--- src/rtl/uart_rx.sv ---
// uart_rx: serial receiver (start, DATA_BITS LSB first, stop) with a valid/ready word output.
// Define UART_RX_PARITY_EN to expect an even-parity bit between data and stop.
module uart_rx #(
    parameter int CLKS_PER_BIT = 434,
    parameter int DATA_BITS = 8
) (
    input  logic                 clock,
    input  logic                 reset_n,
    input  logic                 rx_in,
    output logic [DATA_BITS-1:0] data_out,
    output logic                 data_valid,
    input  logic                 data_ready,
    output logic                 framing_error,
    output logic                 overrun,
`ifdef UART_RX_PARITY_EN
    output logic                 parity_error,
`endif
    output logic                 busy
);
    localparam int CW = $clog2(CLKS_PER_BIT);
    localparam int IW = $clog2(DATA_BITS);
    localparam logic [CW-1:0] MID = CW'(CLKS_PER_BIT / 2 - 1);
    localparam logic [CW-1:0] LAST = CW'(CLKS_PER_BIT - 1);
    localparam logic [IW-1:0] IDX_LAST = IW'(DATA_BITS - 1);

    typedef enum logic [2:0] {IDLE, START, DATA, PARITY, STOP, WAIT_HIGH} state_t;

`ifdef UART_RX_PARITY_EN
    localparam state_t AFTER_DATA = PARITY;
    logic par_bad;
`else
    localparam state_t AFTER_DATA = STOP;
    localparam logic par_bad = 1'b0;
`endif

    state_t state;
    logic rx_meta, rx_s;
    logic [CW-1:0] cnt;
    logic [IW-1:0] idx;
    logic [DATA_BITS-1:0] sh;

    assign busy = state != IDLE;

    always_ff @(posedge clock or negedge reset_n) begin
        if (!reset_n) begin
            {rx_s, rx_meta} <= 2'b11;
            state <= IDLE;
            cnt <= '0;
            idx <= '0;
            sh <= '0;
            data_out <= '0;
            data_valid <= 1'b0;
            framing_error <= 1'b0;
            overrun <= 1'b0;
`ifdef UART_RX_PARITY_EN
            par_bad <= 1'b0;
            parity_error <= 1'b0;
`endif
        end else begin
            {rx_s, rx_meta} <= {rx_meta, rx_in};
            framing_error <= 1'b0;
            overrun <= 1'b0;
            if (data_valid && data_ready) data_valid <= 1'b0;
            case (state)
                IDLE: begin
                    cnt <= '0;
                    if (!rx_s) state <= START;
                end
                START: if (cnt == MID) begin
                    cnt <= '0;
                    idx <= '0;
                    state <= rx_s ? IDLE : DATA;
                end else cnt <= cnt + 1'b1;
                DATA: if (cnt == LAST) begin
                    cnt <= '0;
                    sh <= {rx_s, sh[DATA_BITS-1:1]};
                    idx <= idx + 1'b1;
                    if (idx == IDX_LAST) state <= AFTER_DATA;
                end else cnt <= cnt + 1'b1;
`ifdef UART_RX_PARITY_EN
                PARITY: if (cnt == LAST) begin
                    cnt <= '0;
                    par_bad <= ^{sh, rx_s};
                    state <= STOP;
                end else cnt <= cnt + 1'b1;
`endif
                STOP: if (cnt == LAST) begin
                    cnt <= '0;
                    if (!rx_s) begin
                        framing_error <= 1'b1;
                        state <= WAIT_HIGH;
                    end else begin
                        state <= IDLE;
                        // A word arriving while the previous one is being consumed still loads.
                        if (!par_bad && (!data_valid || data_ready)) begin
                            data_out <= sh;
                            data_valid <= 1'b1;
                        end else if (!par_bad) overrun <= 1'b1;
                    end
                end else cnt <= cnt + 1'b1;
                WAIT_HIGH: if (rx_s) state <= IDLE;
                default: state <= IDLE;
            endcase
`ifdef UART_RX_PARITY_EN
            parity_error <= state == STOP && cnt == LAST && rx_s && par_bad;
`endif
        end
    end
endmodule
--- config.mk ---
export PLATFORM = ihp-sg13g2
export DESIGN_NAME = uart_rx
export DESIGN_NICKNAME = d
export VERILOG_FILES = /design/src/rtl/uart_rx.sv
export SDC_FILE = /design/constraint.sdc
export NUM_CORES = 1
export LEC_CHECK = 0
export BUFFER_PORTS_ARGS = -buffer_cell sg13g2_buf_4
export CORE_MARGIN = 20
export CORE_UTILIZATION = 50
export CTS_CLUSTER_DIAMETER = 80
export DETAILED_ROUTE_END_ITERATION = 7
export PLACE_DENSITY = 0.71
export SLEW_MARGIN = 20
export SYNTH_ARGS = -nofsm -noshare
export SYNTH_HDL_FRONTEND = slang
export SYNTH_SLANG_ARGS = --single-unit
--- constraint.sdc ---
create_clock -name clock -period 2.7 [get_ports clock]
set_clock_uncertainty 0.1 [all_clocks]
set_input_delay 0.135 -clock clock [delete_from_list [all_inputs] [get_ports clock]]
set_output_delay 0.135 -clock clock [all_outputs]
set_load 0.05 [all_outputs]
==> run summary <==
Status: finished clean
Metal4 WL: 134 um
Detailed Place HPWL: 3533 um
Gr ovfl total: 0
Vias in the first global route: 1188
Metal2 WL: 2625 um
Fmax: 656.9 MHz
DR vias: 1242
CTS Root Cell: buf_4
Max clock buf depth: 2
Worst-path cell chain: nand2b_2 -> nor3_2 -> and2_2 -> nand3_1 -> mux2_1
Mapped Cells: 161
Wire per inst: 24.14 um
Final period utilization: 56.38%
H-tree lvl count: 3
Initial antenna violation count: 0
Most common cell after layout, fill and taps aside: dfrbpq_1
Detailed-route vias per instance: 6.402
Metal3 wire len: 1922 um
Unrepaired setup endpoints after global routing: no
CTS tree: done
IO buf count: 15
Synthesis warning total: 1
Total track usage: 4.869%
Core Area: 5915 um2
Drt drc: 0
Worst Max-Slew Pin Slew: 0.4431 ns
Yosys reg bits: 36
Leak: 172.7 nW
GPL Wtd Cong: 0.4711
CP top delay family: simple AND/OR/NAND/NOR gates
Final nets: 196
Clk slew on worst S/H paths: 0.04 ns
Worst VDD drop: 2.860 mV
CP required: 2.70 ns
Final Non-Filler Cells: 194
Top-area cell type share of the netlist area: 56.91%
Initial Util: 52.39%
Crit path max fanout: 8
Crit Path Class: flip-flop to flip-flop
Starting DRT DRC Count: 115
Top cells by area, synth: dfrbpq_1, mux2_1, nand2_1, xor2_1, a21o_1
Worst path max stage delay: 0.38 ns
Min Hold Slack: 0.04669 ns
Layout area overhead: 13.00%
Slowest CP cell: nand3_1
Final hold violation count: 0
Max-fanout violation count: 0
Worst Setup Start Kind: flip-flop
Hold crit path type: primary input to flip-flop
Synth area leader: dfrbpq_1
Antenna viol nets, final: 0
Std cell rows: 20
Antenna cells: 0
Ys flop type: dfrbpq_1
Die ar.: 14100 um2
Ports: 16
Power per Cell Area: 337.5 nW/um2
Synth Area per Inst: 19.25 um2
Clk sink count: 36
Num CTS Buffers: 9
Most frequent cells in the layout: dfrbpq_1, buf_4, mux2_1
Layout fillers: 297
TNS Setup: 0 ns
Max cap viols: 0
CP Buf/Inv Count: 0
Relative slew slack: 82.33%
Syn nets: 165
Cell Area, Synth: 3099 um2
DP Cell Count: 179
WL final: 4683 um
Slew Limit Fails: 0
Crit path DAT: 1.52 ns
# setup viols final: 0
Post-synthesis sequential area ratio: 56.91%
Die Width: 118.7 um
Tapcells: 0
Post-cts sizing count: 0
First-pass GRT wire length: 7416 um
Setup crit end kind: flip-flop
Worst skew pair latency: 0.22 ns
Min cycle time layout: 1.522 ns
Synth cell types: 28
DRT Pass-1 Iters: 4
Share of cells above drive strength 1: 14.95%
Largest net degree at the start of global routing: 9
Die Ht: 118.7 um
[sequential cells by signal (all words and copies together), names as in the netlist]
signal	cells
framing_error	1
data_valid	1
data_out	8
idx	3
sh	8
overrun	1
rx_meta	1
cnt	9
state	3
rx_s	1
[cell usage after synthesis, types with 2 or more instances]
library cell   n
dfrbpq_1      36
mux2_1        15
nand2_1       14
nor2_1         9
nand2b_1       8
nand3_1        8
a21oi_1        7
inv_1          7
o21ai_1        7
a21o_1         6
nor3_1         6
xor2_1         6
buf_2          4
nor4_1         4
or2_1          4
nand4_1        3
nor3_2         3
a221oi_1       2
and2_1         2
buf_4          2
[logic make-up (layout without fill, tap and decap cells)]
| group | after synthesis | after routing | synth area share [%] |
|---|---|---|---|
| muxes | 15 | 15 | 8.782 |
| DFF | 36 | 36 | 56.91 |
| buffers and inverters | 14 | 47 | 3.571 |
| and+or+nand+nor | 66 | 66 | 19.61 |
| xor gates and xnor gates | 7 | 7 | 3.279 |
| AOI/OAI and AO/OA | 23 | 23 | 7.844 |
[through the flow]
step / instance area (um2) / utilization [%] / total power [mW] / worst slack (ns)
final: 3502 / 59.20 / 1.182 / 1.178
after global routing: 3502 / 59.20 / 1.226 / 1.049
after CTS: 3485 / 58.93 / 1.188 / 1.178
after detailed placement: 3317 / 56.07 / 0.9407 / 1.200
after global placement: 3317 / 56.07 / 0.9365 / 1.247
after floorplan: 3099 / - / 0.9094 / 1.552
[worst min-delay path, cell delays in order]
cell	delay, ns
buf_4	0.06
nand2b_1	0.09
nor2_1	0.04
[power breakdown]
part | switching, mW | internal [mW]
clock | 0.118 | 0.126
combinational | 0.0529 | 0.0508
sequential | 0.0428 | 0.790
total | 0.214 | 0.967
[layer usage]
| metal | global-route usage, % | share of wire, % | vias up |
|---|---|---|---|
| Metal5 | 0 | 0 | - |
| Metal4 | 0 | 2.9 | 0 |
| Metal3 | 7.420 | 41 | 33 |
| Metal2 | 12.74 | 56 | 557 |
| Metal1 | - | - | 652 |
[repair_timing]
action	4_1_cts	5_1_grt
setup buffers	0	0
hold buffers	1	1
hold endpoints to repair	1	4
[final timing paths]
kind / startpoint / endpoint / slack [ns] / depth (start not counted)
hold / removal: data_ready / overrun$_DFF_PN0_ / 0.05 / 3
max in group asynchronous: reset_n / idx[0]$_DFFE_PN0P_ / 1.43 / 5
setup / recovery: cnt[3]$_DFFE_PN0P_ / data_out[7]$_DFFE_PN0P_ / 1.18 / 5
hold reg to reg: rx_meta$_DFF_PN1_ / rx_s$_DFF_PN1_ / 0.10 / 0
min in group asynchronous: reset_n / sh[2]$_DFFE_PN0P_ / 0.38 / 2
setup reg to reg: cnt[3]$_DFFE_PN0P_ / data_out[7]$_DFFE_PN0P_ / 1.18 / 5
[cell type report]
type / count / area [um2] / share of cell area [%]
flip-flops and latches: 36 / 1764 / 50.36
multi-input cells: 111 / 1225 / 34.97
repair buffers: 27 / 323.0 / 9.223
clock buffers: 9 / 130.6 / 3.731
inverters: 7 / 38.10 / 1.088
clock inverters: 4 / 21.77 / 0.6218
Power figures use the tool's default switching activity.
